This run uses the IHP SG13G2 PDK with a modified .lib file. The gates' delay, capacitance and power values were changed, so the results differ from those of the original IHP SG13G2. The other PDK files (.lef, .gds, wire RC) are unchanged.

===== src/rtl/standard_to_fwft_fifo_if.sv =====
// ---------------------------------------------------------------------------
// fifo_if : handshake bundle for the FWFT FIFO.
//   fifo_din    producer write data
//   fifo_wr_en  producer write request
//   fifo_rd_en  consumer pop / acknowledge of the current head
//   fifo_dout   current head word, valid while fifo_empty is low
//   fifo_full   no further writes accepted
//   fifo_empty  no valid word on fifo_dout
// master : the producer/consumer side driving requests.
// slave  : the FIFO itself.
// ---------------------------------------------------------------------------
interface fifo_if #(
  parameter int DATA_WIDTH = 8
);
  logic [DATA_WIDTH-1:0] fifo_din;
  logic                  fifo_wr_en;
  logic                  fifo_rd_en;
  logic [DATA_WIDTH-1:0] fifo_dout;
  logic                  fifo_full;
  logic                  fifo_empty;

  modport master (
    output fifo_din, fifo_wr_en, fifo_rd_en,
    input  fifo_dout, fifo_full, fifo_empty
  );

  modport slave (
    input  fifo_din, fifo_wr_en, fifo_rd_en,
    output fifo_dout, fifo_full, fifo_empty
  );
endinterface


===== src/rtl/standard_to_fwft_fifo.sv =====
// ---------------------------------------------------------------------------
// standard_to_fwft_fifo : first-word-fall-through FIFO built from a standard
// 2^ADDR_WIDTH-entry FIFO core followed by a one-entry output stage.
//   clk    sole clock, rising edge
//   reset  synchronous, active-high
//   bus    fifo_if.slave (din/wr_en in, rd_en pop in, dout/full/empty out)
// The head word is shown on fifo_dout without a read request; fifo_rd_en
// discards it and advances. Total storage is 2^ADDR_WIDTH + 1 words.
// ---------------------------------------------------------------------------
module standard_to_fwft_fifo #(
  parameter int DATA_WIDTH = 8,
  parameter int ADDR_WIDTH = 4
) (
  input  logic    clk,
  input  logic    reset,
  fifo_if.slave   bus
);
  localparam int DEPTH = 1 << ADDR_WIDTH;

  logic [DATA_WIDTH-1:0] mem [DEPTH];

  logic [ADDR_WIDTH:0]   wptr_q, wptr_d;
  logic [ADDR_WIDTH:0]   rptr_q, rptr_d;
  logic                  valid_q, valid_d;
  logic [DATA_WIDTH-1:0] dout_q, dout_d;

  logic core_empty;
  logic core_full;
  logic wr_ok;
  logic core_rd;

  always_comb begin
    core_empty = (wptr_q == rptr_q);
    // Extra pointer MSB distinguishes a full core from an empty one.
    core_full  = (wptr_q[ADDR_WIDTH] != rptr_q[ADDR_WIDTH]) &&
                 (wptr_q[ADDR_WIDTH-1:0] == rptr_q[ADDR_WIDTH-1:0]);
    wr_ok      = bus.fifo_wr_en && !core_full;
    // Refill the output stage whenever it is empty or being popped.
    core_rd    = !core_empty && (!valid_q || bus.fifo_rd_en);

    wptr_d  = wptr_q;
    rptr_d  = rptr_q;
    valid_d = valid_q;
    dout_d  = dout_q;

    if (wr_ok) begin
      wptr_d = wptr_q + (ADDR_WIDTH+1)'(1);
    end

    if (core_rd) begin
      rptr_d  = rptr_q + (ADDR_WIDTH+1)'(1);
      dout_d  = mem[rptr_q[ADDR_WIDTH-1:0]];
      valid_d = 1'b1;
    end else if (bus.fifo_rd_en) begin
      // Popping the last word: dout keeps its stale value, only valid drops.
      valid_d = 1'b0;
    end
  end

  // Storage array carries no reset; contents are meaningless until written.
  always_ff @(posedge clk) begin
    if (wr_ok) begin
      mem[wptr_q[ADDR_WIDTH-1:0]] <= bus.fifo_din;
    end
  end

  always_ff @(posedge clk) begin
    if (reset) begin
      wptr_q  <= '0;
      rptr_q  <= '0;
      valid_q <= 1'b0;
      dout_q  <= '0;
    end else begin
      wptr_q  <= wptr_d;
      rptr_q  <= rptr_d;
      valid_q <= valid_d;
      dout_q  <= dout_d;
    end
  end

  assign bus.fifo_dout  = dout_q;
  assign bus.fifo_empty = !valid_q;
  assign bus.fifo_full  = core_full;

endmodule


===== src/flat_wrapper.sv =====
// flat-port wrapper written by rule: the top's interface ports become plain ports
module standard_to_fwft_fifo_flat 
#(
  parameter int DATA_WIDTH = 8,
  parameter int ADDR_WIDTH = 4
)
  (clk, reset, bus_fifo_din, bus_fifo_wr_en, bus_fifo_rd_en, bus_fifo_dout, bus_fifo_full, bus_fifo_empty);
  fifo_if #(.DATA_WIDTH(DATA_WIDTH)) bus_i ();
  input  logic clk;
  input  logic reset;
  input wire logic [$bits(bus_i.fifo_din)-1:0] bus_fifo_din;
  input wire logic [$bits(bus_i.fifo_wr_en)-1:0] bus_fifo_wr_en;
  input wire logic [$bits(bus_i.fifo_rd_en)-1:0] bus_fifo_rd_en;
  output wire logic [$bits(bus_i.fifo_dout)-1:0] bus_fifo_dout;
  output wire logic [$bits(bus_i.fifo_full)-1:0] bus_fifo_full;
  output wire logic [$bits(bus_i.fifo_empty)-1:0] bus_fifo_empty;
  assign bus_i.fifo_din = bus_fifo_din;
  assign bus_i.fifo_wr_en = bus_fifo_wr_en;
  assign bus_i.fifo_rd_en = bus_fifo_rd_en;
  assign bus_fifo_dout = bus_i.fifo_dout;
  assign bus_fifo_full = bus_i.fifo_full;
  assign bus_fifo_empty = bus_i.fifo_empty;
  standard_to_fwft_fifo #(.DATA_WIDTH(DATA_WIDTH), .ADDR_WIDTH(ADDR_WIDTH)) u_core (.clk(clk), .reset(reset), .bus(bus_i));
endmodule

===== config.mk =====
export PLATFORM = ihp-sg13g2
export DESIGN_NAME = standard_to_fwft_fifo_flat
export DESIGN_NICKNAME = d
export VERILOG_FILES = /design/src/rtl/standard_to_fwft_fifo_if.sv /design/src/rtl/standard_to_fwft_fifo.sv /design/src/flat_wrapper.sv
export SDC_FILE = /design/constraint.sdc
export NUM_CORES = 1
export LEC_CHECK = 0
export ABC_CLOCK_PERIOD_IN_PS = 1500
export BUFFER_PORTS_ARGS = -buffer_cell sg13g2_buf_2
export CAP_MARGIN = 25
export CORE_AREA = 18 18 159 176
export CTS_CLUSTER_SIZE = 8
export DETAILED_ROUTE_END_ITERATION = 16
export DIE_AREA = 0 0 177 194
export HOLD_SLACK_MARGIN = 0.06
export LIB_FILES = /design/modified/sg13g2_stdcell_typ_1p20V_25C.lib
export PLACE_DENSITY = 0.83
export REMOVE_ABC_BUFFERS = 1
export SYNTH_ARGS = -nofsm -noshare
export SYNTH_HDL_FRONTEND = slang
export SYNTH_SLANG_ARGS = --single-unit

===== constraint.sdc =====
create_clock -name clk -period 1.5 [get_ports clk]
set_clock_uncertainty 0.05 [all_clocks]
set_input_delay 0.3 -clock clk [delete_from_list [all_inputs] [get_ports clk]]
set_output_delay 0.3 -clock clk [all_outputs]
set_load 0.02 [all_outputs]

===== ihp-sg13g2_excerpts/config.mk =====
# Excerpt of ihp-sg13g2/config.mk
# The design's config.mk overrides what is set with ?=.
export DONT_USE_CELLS += \
sg13g2_lgcp_1 \
sg13g2_sighold \
sg13g2_slgcp_1 \
sg13g2_dfrbp_2
export MIN_ROUTING_LAYER    ?= Metal2
export MAX_ROUTING_LAYER    ?= Metal5

===== ihp-sg13g2_excerpts/tech.lef =====
# Excerpt of ihp-sg13g2/lef/sg13g2_tech.lef
LAYER Metal2
  TYPE ROUTING ;
  DIRECTION VERTICAL ;
  PITCH 0.48 ;
  WIDTH 0.20 ;
END Metal2
LAYER Metal3
  TYPE ROUTING ;
  DIRECTION HORIZONTAL ;
  PITCH 0.42 ;
  WIDTH 0.20 ;
END Metal3
LAYER Metal4
  TYPE ROUTING ;
  DIRECTION VERTICAL ;
  PITCH 0.48 ;
  WIDTH 0.20 ;
END Metal4
LAYER Metal5
  TYPE ROUTING ;
  DIRECTION HORIZONTAL ;
  PITCH 0.42 ;
  WIDTH 0.20 ;
END Metal5
# Excerpt of ihp-sg13g2/lef/sg13g2_stdcell.lef
SITE CoreSite
  CLASS CORE ;
  SIZE 0.48 BY 3.78 ;
END CoreSite

===== ihp-sg13g2_excerpts/setRC.tcl =====
# Excerpt of ihp-sg13g2/setRC.tcl
# kohm/um and pF/um, for estimates until the routed wires are extracted.
set_layer_rc -layer Metal2 -resistance 2.53519E-03 -capacitance 1.69121E-04
set_layer_rc -layer Metal3 -resistance 1.54329E-03 -capacitance 1.82832E-04
set_layer_rc -layer Metal4 -resistance 6.31424E-04 -capacitance 1.66454E-04
set_layer_rc -layer Metal5 -resistance 6.84051E-04 -capacitance 8.57431E-05
set_wire_rc -signal -resistance 2.07259E-03 -capacitance 1.73072E-04
set_wire_rc -clock -resistance 2.48603E-03 -capacitance 1.44812E-04

===== ihp-sg13g2_excerpts/modified/cells.lib =====
/* modified .lib (not the original values) */
/* An excerpt, not the whole library; the values are the modified ones that the flow read. Cells:
   for some kinds of gate, the type with the most instances after synthesis of run 1. It also covers
   part of the worst setup path after layout of run 1. Delay tables are given for some arcs of that
   path, cut to the rows and columns near its slews and loads. Of an arc's conditions, only those
   that set its delay on the path are kept. The other tables are samples, cut to their first index
   points. Everything else is left out. */
/* /design/modified/sg13g2_stdcell_typ_1p20V_25C.lib (modified) */
library (sg13g2_stdcell_typ_1p20V_25C) {
  delay_model : table_lookup;
  capacitive_load_unit (1,pf);
  leakage_power_unit : "1pW";
  time_unit : "1ns";
  voltage_unit : "1V";
  nom_voltage : 1.2;
  power_lut_template (POWER_7x7ds1) {
    variable_1 : input_transition_time;
    variable_2 : total_output_net_capacitance;
  }
  lu_table_template (TIMING_DELAY_7x7ds1) {
    variable_1 : input_net_transition;
    variable_2 : total_output_net_capacitance;
  }
  power_lut_template (passive_POWER_7x1ds1) {
    variable_1 : input_transition_time;
  }
  cell (sg13g2_a21oi_1) {
    area : 9.072;
    cell_leakage_power : 144.241;
    pin (Y) {
      direction : "output";
      function : "!((A1*A2)+B1)";
      timing () {
        related_pin : "A1";
        timing_sense : negative_unate;
        timing_type : combinational;
        cell_rise (TIMING_DELAY_7x7ds1) {
          index_1 ("0.0186, 0.0966");
          index_2 ("0.001, 0.0234");
          values ( \
            "0.0370591, 0.141175", \
            "0.0573918, 0.166818" \
          );
        }
      }
    }
    pin (A1) {
      direction : "input";
      capacitance : 0.00334545;
      rise_capacitance : 0.00331437;
      fall_capacitance : 0.00337653;
    }
    pin (A2) {
      direction : "input";
      capacitance : 0.00338493;
      rise_capacitance : 0.00343636;
      fall_capacitance : 0.00333351;
    }
    pin (B1) {
      direction : "input";
      capacitance : 0.0031949;
      rise_capacitance : 0.00327317;
      fall_capacitance : 0.00311665;
    }
  }
  cell (sg13g2_and4_1) {
    area : 14.5152;
    cell_leakage_power : 185.329;
    pin (X) {
      direction : "output";
      function : "(A*B*C*D)";
      timing () {
        related_pin : "A";
        timing_sense : positive_unate;
        timing_type : combinational;
        cell_rise (TIMING_DELAY_7x7ds1) {
          index_1 ("0.0186, 0.0966, 0.174");
          index_2 ("0.001, 0.0234");
          values ( \
            "0.12061, 0.208449", \
            "0.152492, 0.241058", \
            "0.178531, 0.268069" \
          );
        }
      }
    }
    pin (A) {
      direction : "input";
      capacitance : 0.00236977;
      rise_capacitance : 0.0023564;
      fall_capacitance : 0.00238314;
    }
    pin (B) {
      direction : "input";
      capacitance : 0.00249579;
      rise_capacitance : 0.00253026;
      fall_capacitance : 0.00246131;
    }
    pin (C) {
      direction : "input";
      capacitance : 0.00249119;
      rise_capacitance : 0.00253497;
      fall_capacitance : 0.00244741;
    }
    pin (D) {
      direction : "input";
      capacitance : 0.00249915;
      rise_capacitance : 0.00255237;
      fall_capacitance : 0.00244592;
    }
  }
  cell (sg13g2_buf_1) {
    area : 7.2576;
    cell_leakage_power : 133.484;
    pin (X) {
      direction : "output";
      function : "A";
      timing () {
        related_pin : "A";
        timing_sense : positive_unate;
        timing_type : combinational;
        cell_rise (TIMING_DELAY_7x7ds1) {
          index_1 ("0.0186, 0.0966, 0.174, 0.3294, 0.6408");
          index_2 ("0.039, 0.0648, 0.108, 0.18, 0.3");
          values ( \
            "0.138235, 0.200813, 0.305343, 0.47956, 0.769662", \
            "0.167801, 0.23028, 0.334971, 0.509103, 0.799486", \
            "0.186478, 0.249063, 0.353613, 0.528009, 0.818033", \
            "0.214182, 0.276483, 0.380911, 0.555138, 0.84543", \
            "0.254142, 0.316364, 0.420404, 0.59452, 0.884451" \
          );
        }
      }
      internal_power () {
        related_pin : "A";
        rise_power (POWER_7x7ds1) {
          index_1 ("0.0186, 0.0966");
          index_2 ("0.001, 0.0234");
          values ( \
            "0.00485726, 0.00520576", \
            "0.00462659, 0.00491224" \
          );
        }
      }
    }
    pin (A) {
      direction : "input";
      capacitance : 0.00205968;
      rise_capacitance : 0.00208638;
      fall_capacitance : 0.00203299;
    }
  }
  cell (sg13g2_dfrbpq_1) {
    area : 48.9888;
    cell_leakage_power : 755.564;
    pin (Q) {
      direction : "output";
      function : "IQ";
      timing () {
        related_pin : "CLK";
        timing_sense : non_unate;
        timing_type : rising_edge;
        cell_rise (TIMING_DELAY_7x7ds1) {
          index_1 ("0.0186, 0.0966");
          index_2 ("0.001, 0.0234, 0.039");
          values ( \
            "0.118797, 0.168383, 0.201303", \
            "0.147351, 0.197374, 0.230382" \
          );
        }
      }
    }
    pin (CLK) {
      direction : "input";
      capacitance : 0.00373907;
      rise_capacitance : 0.00400862;
      fall_capacitance : 0.00342459;
      internal_power () {
        rise_power (passive_POWER_7x1ds1) {
          index_1 ("0.0186, 0.0966");
          values ( \
            "0.0138085, 0.0133256" \
          );
        }
      }
    }
    pin (D) {
      direction : "input";
      capacitance : 0.00191649;
      rise_capacitance : 0.00190287;
      fall_capacitance : 0.00193012;
    }
    pin (RESET_B) {
      direction : "input";
      capacitance : 0.00686699;
      rise_capacitance : 0.0068804;
      fall_capacitance : 0.00685581;
    }
    ff (IQ,IQN) {
      clear : "RESET_B'";
      clocked_on : "CLK";
      next_state : "D";
    }
  }
  cell (sg13g2_inv_1) {
    area : 5.4432;
    cell_leakage_power : 81.9042;
    pin (Y) {
      direction : "output";
      function : "!(A)";
      timing () {
        related_pin : "A";
        timing_sense : negative_unate;
        timing_type : combinational;
        cell_rise (TIMING_DELAY_7x7ds1) {
          index_1 ("0.0186, 0.0966");
          index_2 ("0.001, 0.0234, 0.039");
          values ( \
            "0.0146009, 0.0602768, 0.0909773", \
            "0.0282817, 0.0904391, 0.122363" \
          );
        }
      }
    }
    pin (A) {
      direction : "input";
      capacitance : 0.00367034;
      rise_capacitance : 0.00373658;
      fall_capacitance : 0.00360411;
    }
  }
  cell (sg13g2_mux2_1) {
    area : 18.144;
    cell_leakage_power : 288.217;
    pin (X) {
      direction : "output";
      function : "(!S*A0)+(S*A1)";
      internal_power () {
        related_pin : "S";
        rise_power (POWER_7x7ds1) {
          index_1 ("0.0186, 0.0966");
          index_2 ("0.001, 0.0234");
          values ( \
            "0.0132521, 0.0138078", \
            "0.0131187, 0.0136462" \
          );
        }
      }
    }
    pin (A0) {
      direction : "input";
      capacitance : 0.00361472;
      rise_capacitance : 0.00366991;
      fall_capacitance : 0.0035595;
    }
    pin (A1) {
      direction : "input";
      capacitance : 0.00374999;
      rise_capacitance : 0.00380497;
      fall_capacitance : 0.00369502;
    }
    pin (S) {
      direction : "input";
      capacitance : 0.0065654;
      rise_capacitance : 0.00662557;
      fall_capacitance : 0.00650524;
    }
  }
  cell (sg13g2_mux4_1) {
    area : 38.1024;
    pin (X) {
      direction : "output";
      function : "(A0*(!S0*!S1))+(A1*(S0*!S1))+(A2*(!S0*S1))+(A3*(S0*S1))";
      timing () {
        related_pin : "A2";
        timing_sense : positive_unate;
        timing_type : combinational;
        cell_fall (TIMING_DELAY_7x7ds1) {
          index_1 ("0.0186, 0.0966");
          index_2 ("0.001, 0.0234, 0.039");
          values ( \
            "0.10193, 0.15056, 0.174311", \
            "0.121097, 0.169733, 0.19375" \
          );
        }
      }
      timing () {
        related_pin : "S0";
        timing_sense : negative_unate;
        timing_type : combinational;
        when : "(A2 * !A3 * S1)";
        cell_fall (TIMING_DELAY_7x7ds1) {
          index_1 ("0.174, 0.3294, 0.6408, 1.263");
          index_2 ("0.001, 0.0234");
          values ( \
            "0.155811, 0.20424", \
            "0.178109, 0.226423", \
            "0.211421, 0.259897", \
            "0.259793, 0.30859" \
          );
        }
      }
    }
    pin (A0) {
      direction : "input";
      capacitance : 0.00361712;
      rise_capacitance : 0.00367364;
      fall_capacitance : 0.0035606;
    }
    pin (A1) {
      direction : "input";
      capacitance : 0.00358766;
      rise_capacitance : 0.00364072;
      fall_capacitance : 0.00353462;
    }
    pin (A2) {
      direction : "input";
      capacitance : 0.00361537;
      rise_capacitance : 0.00366964;
      fall_capacitance : 0.00356109;
    }
    pin (A3) {
      direction : "input";
      capacitance : 0.00369565;
      rise_capacitance : 0.00374841;
      fall_capacitance : 0.00364289;
    }
    pin (S0) {
      direction : "input";
      capacitance : 0.0107234;
      rise_capacitance : 0.0127799;
      fall_capacitance : 0.00866697;
    }
    pin (S1) {
      direction : "input";
      capacitance : 0.00652346;
      rise_capacitance : 0.00659529;
      fall_capacitance : 0.00645164;
    }
  }
  cell (sg13g2_nand2_1) {
    area : 7.2576;
    cell_leakage_power : 110.494;
    pin (Y) {
      direction : "output";
      function : "!(A*B)";
      timing () {
        related_pin : "A";
        timing_sense : negative_unate;
        timing_type : combinational;
        cell_rise (TIMING_DELAY_7x7ds1) {
          index_1 ("0.0186, 0.0966, 0.174");
          index_2 ("0.001, 0.0234");
          values ( \
            "0.0165841, 0.063408", \
            "0.0319051, 0.0945445", \
            "0.0395509, 0.119215" \
          );
        }
      }
    }
    pin (A) {
      direction : "input";
      capacitance : 0.00334768;
      rise_capacitance : 0.00339606;
      fall_capacitance : 0.0032993;
    }
    pin (B) {
      direction : "input";
      capacitance : 0.00345462;
      rise_capacitance : 0.00359139;
      fall_capacitance : 0.00331783;
    }
  }
  cell (sg13g2_nor2_1) {
    area : 7.2576;
    cell_leakage_power : 95.362;
    pin (Y) {
      direction : "output";
      function : "!(A+B)";
      timing () {
        related_pin : "B";
        timing_sense : negative_unate;
        timing_type : combinational;
        cell_rise (TIMING_DELAY_7x7ds1) {
          index_1 ("0.0186, 0.0966");
          index_2 ("0.001, 0.0234");
          values ( \
            "0.0336715, 0.15949", \
            "0.0554024, 0.193029" \
          );
        }
      }
    }
    pin (A) {
      direction : "input";
      capacitance : 0.00322312;
      rise_capacitance : 0.00319291;
      fall_capacitance : 0.00325333;
    }
    pin (B) {
      direction : "input";
      capacitance : 0.0030942;
      rise_capacitance : 0.00317234;
      fall_capacitance : 0.00301606;
    }
  }
  cell (sg13g2_nor3_1) {
    area : 9.072;
    pin (Y) {
      direction : "output";
      function : "!(A+B+C)";
      timing () {
        related_pin : "B";
        timing_sense : negative_unate;
        timing_type : combinational;
        cell_fall (TIMING_DELAY_7x7ds1) {
          index_1 ("0.0186, 0.0966, 0.174");
          index_2 ("0.001, 0.0234");
          values ( \
            "0.0259922, 0.0729702", \
            "0.0527538, 0.117244", \
            "0.0678167, 0.15077" \
          );
        }
      }
    }
    pin (A) {
      direction : "input";
      capacitance : 0.00319164;
      rise_capacitance : 0.00314834;
      fall_capacitance : 0.00323493;
    }
    pin (B) {
      direction : "input";
      capacitance : 0.0032036;
      rise_capacitance : 0.00319341;
      fall_capacitance : 0.00321379;
    }
    pin (C) {
      direction : "input";
      capacitance : 0.00307269;
      rise_capacitance : 0.00315475;
      fall_capacitance : 0.00299062;
    }
  }
  cell (sg13g2_o21ai_1) {
    area : 9.072;
    cell_leakage_power : 145.636;
    pin (Y) {
      direction : "output";
      function : "!((A1+A2)*B1)";
      timing () {
        related_pin : "A1";
        timing_sense : negative_unate;
        timing_type : combinational;
        cell_rise (TIMING_DELAY_7x7ds1) {
          index_1 ("0.0186, 0.0966");
          index_2 ("0.001, 0.0234");
          values ( \
            "0.0414417, 0.138649", \
            "0.0591159, 0.15874" \
          );
        }
      }
    }
    pin (A1) {
      direction : "input";
      capacitance : 0.00407958;
      rise_capacitance : 0.00419166;
      fall_capacitance : 0.00396749;
    }
    pin (A2) {
      direction : "input";
      capacitance : 0.00404213;
      rise_capacitance : 0.00426832;
      fall_capacitance : 0.00381593;
    }
    pin (B1) {
      direction : "input";
      capacitance : 0.00388365;
      rise_capacitance : 0.00399254;
      fall_capacitance : 0.00377476;
    }
  }
  cell (sg13g2_or2_2) {
    area : 10.8864;
    cell_leakage_power : 383.311;
    pin (X) {
      direction : "output";
      function : "(A+B)";
      timing () {
        related_pin : "A";
        timing_sense : positive_unate;
        timing_type : combinational;
        cell_rise (TIMING_DELAY_7x7ds1) {
          index_1 ("0.0186, 0.0966");
          index_2 ("0.001, 0.0468");
          values ( \
            "0.0665774, 0.138187", \
            "0.108122, 0.1805" \
          );
        }
      }
    }
    pin (A) {
      direction : "input";
      capacitance : 0.00294731;
      rise_capacitance : 0.00293324;
      fall_capacitance : 0.00296138;
    }
    pin (B) {
      direction : "input";
      capacitance : 0.00274036;
      rise_capacitance : 0.00280324;
      fall_capacitance : 0.00267746;
    }
  }
  cell (sg13g2_tiehi) {
    area : 7.2576;
    cell_leakage_power : 102.196;
    pin (L_HI) {
      direction : "output";
      function : "1";
    }
  }
  cell (sg13g2_xnor2_1) {
    area : 14.5152;
    cell_leakage_power : 297.994;
    pin (Y) {
      direction : "output";
      function : "!(A^B)";
      timing () {
        related_pin : "A";
        timing_sense : non_unate;
        timing_type : combinational;
        cell_rise (TIMING_DELAY_7x7ds1) {
          index_1 ("0.0186, 0.0966");
          index_2 ("0.001, 0.0234, 0.039");
          values ( \
            "0.0337256, 0.115577, 0.171335", \
            "0.0508014, 0.135521, 0.191505" \
          );
        }
      }
    }
    pin (A) {
      direction : "input";
      capacitance : 0.00556557;
      rise_capacitance : 0.00559843;
      fall_capacitance : 0.00553271;
    }
    pin (B) {
      direction : "input";
      capacitance : 0.00503743;
      rise_capacitance : 0.00505851;
      fall_capacitance : 0.00501634;
    }
  }
}

# results with the modified .lib
[Yosys cells after proc, flatten, opt, wreduce, memory -nomap -nowiden]
Memories as Yosys holds them, arrays and structs flattened. A register that Yosys moved wholly into a read port is not among the register bits.
Index checks and enable logic that the tools add are counted.
Storage, ports and cells
  word-level logic and storage cells: 21
  bits in writable memories: 128
  flip-flop bits (word level): 11
  output and inout port bits: 10
  memories kept: 1
  input port bits: 12
Memories
  u_core.mem: depth 16, bits a word 8, rd ports 1, clocked after memory_dff 1, write ports 1, RTL line standard_to_fwft_fifo.sv:20  | logic [DATA_WIDTH-1:0] mem [DEPTH];
Cells by class
  reductions and logical operators: 8
  equality and inequality tests: 3
  add/subtract/negate cells: 2
  muxes and demuxes: 4
Operators by type and width (count)
  adder 5 x 1 -> 5 bit, second input constant: 2
  equality test 5 bit: 1
  equality test 4 bit: 1
  2-to-1 mux 1 bit: 4
  logical AND 1 bit: 3
  logical NOT 1 bit: 3
  nonzero test 2 bit: 1
  logical OR 1 bit: 1
  inequality test 1 bit: 1

[Logic depth before layout (Yosys ltp)]
Gate-level depths: netlist of run 1.
  word-level depth: 6
  depth in mapped cells: 10
  mapped depth without buffers: 6

[Worst setup path before layout of run 1]
Ideal clock, no wire load.
  path kind: flip-flop to flip-flop
  start: register u_core.wptr_q[3]
  end: memory u_core.mem[12][0]
  setup time: 90 ps
  path slack: 422 ps
  arrival: 938 ps
  cell stages (with the launch flop): 11
  clock period less this slack: 1078 ps
  buffers on the path: 4
  data required time: 1360 ps
  path through: dfrbpq_1 -> buf_16 -> xnor2_1 -> and4_1 -> buf_8 -> nand2_2 -> inv_4 -> buf_16 -> nor4_2 -> buf_8 -> mux2_1
Between the ends
  cells in the longest elaborated chain, start to end: 6
Ends and longest elaborated chain
  start: declaration: RTL line standard_to_fwft_fifo.sv:22  | logic [ADDR_WIDTH:0] wptr_q, wptr_d;
  start signal: assignment: RTL line standard_to_fwft_fifo.sv:74  | wptr_q <= wptr_d;
  equality test 4 bit: RTL line standard_to_fwft_fifo.sv:36  | (wptr_q[ADDR_WIDTH-1:0] == rptr_q[ADDR_WIDTH-1:0]);
  logical AND 1 bit: RTL line standard_to_fwft_fifo.sv:35  | core_full = (wptr_q[ADDR_WIDTH] != rptr_q[ADDR_WIDTH]) &&
  via bus_fifo_full: RTL line flat_wrapper.sv:15  | output wire logic [$bits(bus_i.fifo_full)-1:0] bus_fifo_full;
  logical NOT 1 bit: RTL line standard_to_fwft_fifo.sv:37  | wr_ok = bus.fifo_wr_en && !core_full;
  logical AND 1 bit: RTL line standard_to_fwft_fifo.sv:37
  2-to-1 mux 1 bit: RTL line standard_to_fwft_fifo.sv:62  | if (wr_ok) begin
  2-to-1 mux 1 bit (implied by the code): RTL line standard_to_fwft_fifo.sv:63  | mem[wptr_q[ADDR_WIDTH-1:0]] <= bus.fifo_din;
  end: declaration: RTL line standard_to_fwft_fifo.sv:20
The timed path passes the listed nets, and every way through them passes these cells.

[Worst setup path after layout of run 1]
  start: register u_core.rptr_q[1]
  end: register u_core.dout_q[3], in the netlist u_core.bus.fifo_dout[3] (read register of u_core.mem)
Between the ends
  cells in the longest elaborated chain, start to end: 3
Ends and longest elaborated chain
  start: declaration: RTL line standard_to_fwft_fifo.sv:23  | logic [ADDR_WIDTH:0] rptr_q, rptr_d;
  start signal: assignment: RTL line standard_to_fwft_fifo.sv:75  | rptr_q <= rptr_d;
  equality test 5 bit: RTL line standard_to_fwft_fifo.sv:33  | core_empty = (wptr_q == rptr_q);
  logical NOT 1 bit: RTL line standard_to_fwft_fifo.sv:39  | core_rd = !core_empty && (!valid_q || bus.fifo_rd_en);
  logical AND 1 bit: RTL line standard_to_fwft_fifo.sv:39
  end: declaration: RTL line standard_to_fwft_fifo.sv:25  | logic [DATA_WIDTH-1:0] dout_q, dout_d;
Parallel ways exist; a longest one is shown, timed or not.
A chain may end at the register's enable or synchronous reset.

[Cells and area after synthesis of run 1, for the excerpt's cell types]
Instances and area
  dfrbpq_1: count 147, total area 7201.4 um^2
  mux2_1: count 128, total area 2322.4 um^2
  mux4_1: count 40, total area 1524.1 um^2
  buf_1: count 23, total area 166.9 um^2
  nor2_1: count 23, total area 166.9 um^2
  a21oi_1: count 11, total area 99.8 um^2
  nand2_1: count 9, total area 65.3 um^2
  xnor2_1: count 8, total area 116.1 um^2
  nor3_1: count 7, total area 63.5 um^2
  o21ai_1: count 7, total area 63.5 um^2
  inv_1: count 7, total area 38.1 um^2
  and4_1: count 1, total area 14.5 um^2
  or2_2: count 1, total area 10.9 um^2
  tiehi: count 1, total area 7.3 um^2
  types not in the excerpt (17): count 63, total area 1048.7 um^2
  all cells: count 476, total area 12909.4 um^2

[Slew, load and delay along the final worst setup path of run 1]
Extracted parasitics: loads include the wires, and delays are computed at the effective capacitance, not at the whole load.
Launch
  path kind: flip-flop to flip-flop
  clock arrival at the launching flip-flop: 0.2978 ns
Arcs
  dfrbpq_1: timing arc CLK->Q, transitions rise->rise, wire delay to the input 0.0000 ns, slew at the input 0.0230 ns, load 0.0199 pF, cell delay 0.1622 ns
  buf_1: timing arc A->X, transitions rise->rise, wire delay to the input 0.0003 ns, slew at the input 0.0671 ns, load 0.0673 pF, cell delay 0.2242 ns
  buf_1: timing arc A->X, transitions rise->rise, wire delay to the input 0.0015 ns, slew at the input 0.2415 ns, load 0.1318 pF, cell delay 0.4218 ns
  mux4_1: timing arc S0->X, transitions rise->fall, wire delay to the input 0.0023 ns, slew at the input 0.4670 ns, load 0.0078 pF, cell delay 0.2074 ns
  mux4_1: timing arc A2->X, transitions fall->fall, wire delay to the input 0.0001 ns, slew at the input 0.0361 ns, load 0.0089 pF, cell delay 0.1234 ns
  nor2_1: timing arc B->Y, transitions fall->rise, wire delay to the input 0.0001 ns, slew at the input 0.0359 ns, load 0.0093 pF, cell delay 0.0859 ns
  nor3_1: timing arc B->Y, transitions rise->fall, wire delay to the input 0.0002 ns, slew at the input 0.0972 ns, load 0.0047 pF, cell delay 0.0635 ns
End of the path
  arrival: 1.5907 ns
  data required time: 1.6595 ns
  path slack: 0.0689 ns

# results with the modified .lib
==> metrics, run 1 <==
total die area=34340 µm²; area leader, netlist=dfrbpq_1; post-place setup slack=0.05220 ns; Startpoint Class=flop; Setup Buffers After CTS=0; vias per cell=6.164; Post-DRT Antenna Nets=0; WP data required=1.66 ns; pins over their fanout limit=1; final setup TNS=0 ns; Slew Limit Fails=0; final period utilization=a little over nine tenths; I/O Buffers=21; Vias=4364; first-pass GRT wire length=34690 µm; P_leak=0.8372 µW; worst hold path type=input pin to flop; count of cell types in the netlist=31; syn avg cell area=27.12 µm²; All-Layer GR Usage=9.114%; f_max=698.8 MHz; VDD IR max=~5700 µV; CTS clock-pin slew for the worst setup and hold paths=0.02 ns; share of layout cells above drive strength 1=between 10% and 20%; Synth Instances=476; die height=194 µm; site row count=41; synthesized area=12910 µm²; RSZ-0062 raised after global routing=no; TritonCTS clock tree=done; drc violations=0; fillcell total=848; top-count cell post-synth=dfrbpq_1; worst setup margin=0.06888 ns; grt ovf=0; Final Hold Fails=0; PwrDens=886.7 nW/µm²; Clk Tree Root Cell=buf_8; Max H-tree Level=5; minimum clock period=1.431 ns; total power=~14000 µW; Initial Utilization=59.23%; Reg2Reg Depth=6; hold path startpoint=reset; worst slew pin tran=approximately 0.74 ns; wire per inst=31.29 µm; failing checks=fanout limit; CTS max path bufs=3; Post-DP HPWL=15260 µm; Synth area leaders=dfrbpq_1 (56%), mux2_1 (18%), mux4_1 (12%), buf_8 (2.4%), buf_1 (1.3%); Clock Latency Late Sink=0.31 ns; Min-Delay Path Depth=2; # nets final=709; final WL=22150 µm; Top FF cell, synth=dfrbpq_1; Detailed Route Iter0 Violations=~290; detailed-router iteration count before antenna repair=4; Die X=177 µm; DP Area=approximately 14000 µm²; # diodes=0; Final Cell Area=roughly 15000 µm²; YS warnings=1; largest net degree at the start of global routing=17; Core Region=21800 µm²; Worst setup EP type=flop; sequential area share after synthesis=55.78%; Hold Crit Endpoint=u_core.valid_q; RePlAce Congestion=0.4526; final setup fails=0; tap cells=0; initial antenna violation count=0; Worst slew margin=between 70% and 80%; Crit Path Max Fanout=8; top cell type's share of synthesized area=about 56%; Reg-to-Reg End=u_core.bus.fifo_dout[3]; outcome=complete, but fails checks; area delta synth->final=19.30%; max cap viols=0; Ports=22; Synth Register Bits=147; CP Data Arrival Time=between 1.5 and 2 ns; commonest cells in the netlist=dfrbpq_1 (147), mux2_1 (128), mux4_1 (40); vias in the first global route=4806; reg2reg setup slack=0.07 ns; reg-to-reg startpoint=u_core.rptr_q[1]; TritonCTS buffer count=49; type of the worst setup path=flop to flop; clock sink count=between 100 and 150
-- worst max-delay path: stages, from the launching register on --
cell and delay (ns):
dfrbpq_1 0.16, buf_1 0.22, buf_1 0.42, mux4_1 0.21, mux4_1 0.12, nor2_1 0.09
nor3_1 0.06
-- logic make-up (layout without fill, tap and decap cells) --
logic type	Yosys count	count (layout)	share of synthesized area, %
xor gates and xnor gates	9	9	1.012
other	1	147	0.05622
muxes	168	168	29.80
and+or+nand+nor	68	68	5.355
AOI/OAI and AO/OA	21	21	1.546
DFF	147	147	55.78
buffers and inverters	62	148	6.451
-- metal layers --
metal,vias to the layer above,GRT usage [%],wire [µm]
Metal1,2200,-,-
Metal2,2046,23.22,12080
Metal3,113,13.98,9391
Metal4,5,0.3073,630
Metal5,-,0.07228,49
-- registers in the layout, summed over array words and instances (netlist names) --
register / cells
u_core.bus.fifo_dout: 8
u_core.valid_q: 1
u_core.rptr_q: 5
u_core.mem: 128
u_core.wptr_q: 5
-- report_power, final --
group	internal (µW)	switching (µW)
Combinational	1240	761
Sequential	7300	175
Clock	2710	1470
-- worst max-delay path by stage --
stage	startpoint	to	slack (ns)
2_1_floorplan	u_core.rptr_q[1]	u_core.mem[13][0]	-0.59
3_3_place_gp	bus_fifo_wr_en	u_core.mem[6][3]	0.07
3_5_place_dp	bus_fifo_wr_en	u_core.mem[2][1]	0.05
4_1_cts	u_core.wptr_q[1]	u_core.mem[9][2]	0.08
5_1_grt	u_core.wptr_q[1]	u_core.mem[9][2]	0.002
6_report	u_core.rptr_q[1]	u_core.bus.fifo_dout[3]	0.07
-- timing repair --
item / CTS / global route
endpoints found under the hold margin: 0 / 1
hold buffers: 0 / 1
setup endpoints to repair: 0 / 1
resized for setup: 0 / 0
-- final cells by class --
cell class	count	area (µm²)	area share [%]
multi-input cells	266	4868	31.61
clock buffers	49	1504	9.767
clock inverters	13	70.76	0.4595
repair buffers	78	640.5	4.159
tie cells	147	1067	6.927
flip-flops and latches	147	7201	46.76
inverters	8	48.99	0.3181
-- through the flow --
stage,util [%],std cells,hold WS (ns)
2_1_floorplan,-,568,0.1617
3_3_place_gp,63.36,645,0.1657
3_5_place_dp,63.36,645,0.1685
4_1_cts,70.58,707,0.07409
5_1_grt,70.66,708,0.07450
6_report,70.66,708,0.1031
-- placed cells by master (no fill, tap or decap), types with 2 or more instances in the layout --
cell type	count
nor2_1	23
mux4_1	40
nor3_1	7
o21ai_1	7
nand2b_1	3
dfrbpq_1	147
nor4_2	7
buf_1	49
buf_2	27
buf_8	34
buf_16	16
nand3b_1	5
tiehi	147
xnor2_1	8
mux2_1	128
a21oi_1	11
inv_1	20
nand4_1	5
nand3_1	3
nand2_1	9
a21o_1	2
(Power assumes the default switching activity.)
==> run 2: changes to the inputs <==
ABC_CLOCK_PERIOD_IN_PS = 1700   (was 1500)
clock period = 1.7 ns   (was 1.5 ns; I/O delays follow)
# results with the modified .lib
==> run 2 against run 1 <==
Compared with the run above:
- highest routed layer unchanged
- sequential cell count unchanged
- register-to-register slack gained 0.11 ns
- non-clock buffer count increased by 1
- total power decreased by 11%
- sequential power is 12% lower
- hold slack better by 0.026 ns
- die area did not move
- critical path depth fell by 1
- largest power group unchanged
- the run still ends with fanout limit unresolved
- sequential share of layout area rose by 0.060 points
- design area down 0.13%
==> metrics, run 2 (synthesis gave the netlist of run 1 again) <==
PwrDens=787.9 nW/µm²; grt ovf=0; wire per inst=33.49 µm; CP Data Arrival Time=1.14 ns; share of layout cells above drive strength 1=12.13%; largest net degree at the start of global routing=17; # nets final=710; P_leak=0.8355 µW; first-pass GRT wire length=36310 µm; VDD IR max=about 5500 µV; type of the worst setup path=flop to output port; Hold Buf Count CTS=0; pins over their fanout limit=1; CTS clock-pin slew for the worst setup and hold paths=0.02 ns; Min-Delay Path Depth=2; drc violations=0; Die X=177 µm; Ports=22; fillcell total=853; Initial Utilization=between 50% and 60%; Reg area=7201 µm²; vias in the first global route=around 4800; final period utilization=between 90% and 100%; RePlAce Congestion=between 0.4 and 0.5; die height=194 µm; final WL=~24000 µm; total die area=34340 µm²; Final Hold Fails=0; Multi-input gate area=just under 5000 µm²; worst slew pin tran=0.7241 ns; tap cells=0; Worst setup EP type=output port; max FFs per register=128; Setup Buffers After CTS=0; TritonCTS clock tree=done; Startpoint Class=flop; clock sink count=147; worst hold path type=input pin to flop; area delta synth->final=19.14%; All-Layer GR Usage=about a tenth; outcome=complete, but fails checks; vias per cell=6.292; initial antenna violation count=0; f_max=653.0 MHz; Worst slew margin=between 70% and 80%; CTS max path bufs=3; # diodes=0; Max H-tree Level=5; Post-DP HPWL=between 15000 and 20000 µm; Fin Hold WS=about 0.13 ns; total power=12120 µW; Crit Path Max Fanout=8; minimum clock period=1.531 ns; Clock Latency Late Sink=0.30 ns; site row count=41; max cap viols=0; RSZ-0062 raised after global routing=no; final setup fails=0; Post-DRT Antenna Nets=0; I/O Buffers=21; failing checks=fanout limit; Slew Limit Fails=0; final setup TNS=0 ns; Clk Tree Root Cell=buf_8; Reg2Reg Depth=7; Post-CTS Resized=0; post-layout util=70.57%; TritonCTS buffer count=49; Vias=4461; WP data required=1.31 ns; Detailed Route Iter0 Violations=~360; Core Region=21800 µm²; most frequent cells in the layout=dfrbpq_1 (147), tiehi (147), mux2_1 (128); detailed-router iteration count before antenna repair=4
run 2: power breakdown:
group          switching (µW)  internal, µW  total [µW]
clock                    1360          2390        3750
sequential                161          6440        6600
combinational             681          1090        1770
total                    2200          9910       12100
run 2: final timing paths:
path	slack [ns]	startpoint	end
setup / recovery	0.17	u_core.rptr_q[0]	bus_fifo_full
hold / removal	0.13	bus_fifo_din[2]	u_core.mem[1][2]
setup reg to reg	0.18	u_core.rptr_q[1]	u_core.bus.fifo_dout[5]
hold reg to reg	0.17	u_core.mem[8][0]	u_core.mem[8][0]
run 2: final cells by class:
class                   instances  share of cell area (%)
flip-flops and latches        147                   46.82
multi-input cells             266                   31.65
clock buffers                  49                   9.779
tie cells                     147                   6.936
repair buffers                 79                   4.034
clock inverters                13                  0.4601
inverters                       8                  0.3185
run 2: through the flow:
step	instance area [µm²]	setup WS [ns]	std cells
floorplan	13190	-0.3930	568
global placement	13810	0.2156	647
detailed placement	13810	0.1606	647
CTS	15380	0.1707	709
global route	15380	0.09471	709
finish	15380	0.1687	709
run 2: metal layers:
layer / GRT usage, % / routed length [µm] / vias up
Metal2: 26.88 / 13240 / 2101
Metal3: 13.62 / 9385 / 145
Metal4: 0.01336 / 1045 / 10
Metal5: 0 / 72 / -
Metal1: - / - / 2205
run 2: worst max-delay path: stages, from the launching register on:
cell	delay (ns)
dfrbpq_1	0.20
xnor2_1	0.08
and4_1	0.26
nand2_2	0.14
inv_4	0.05
buf_2	0.10
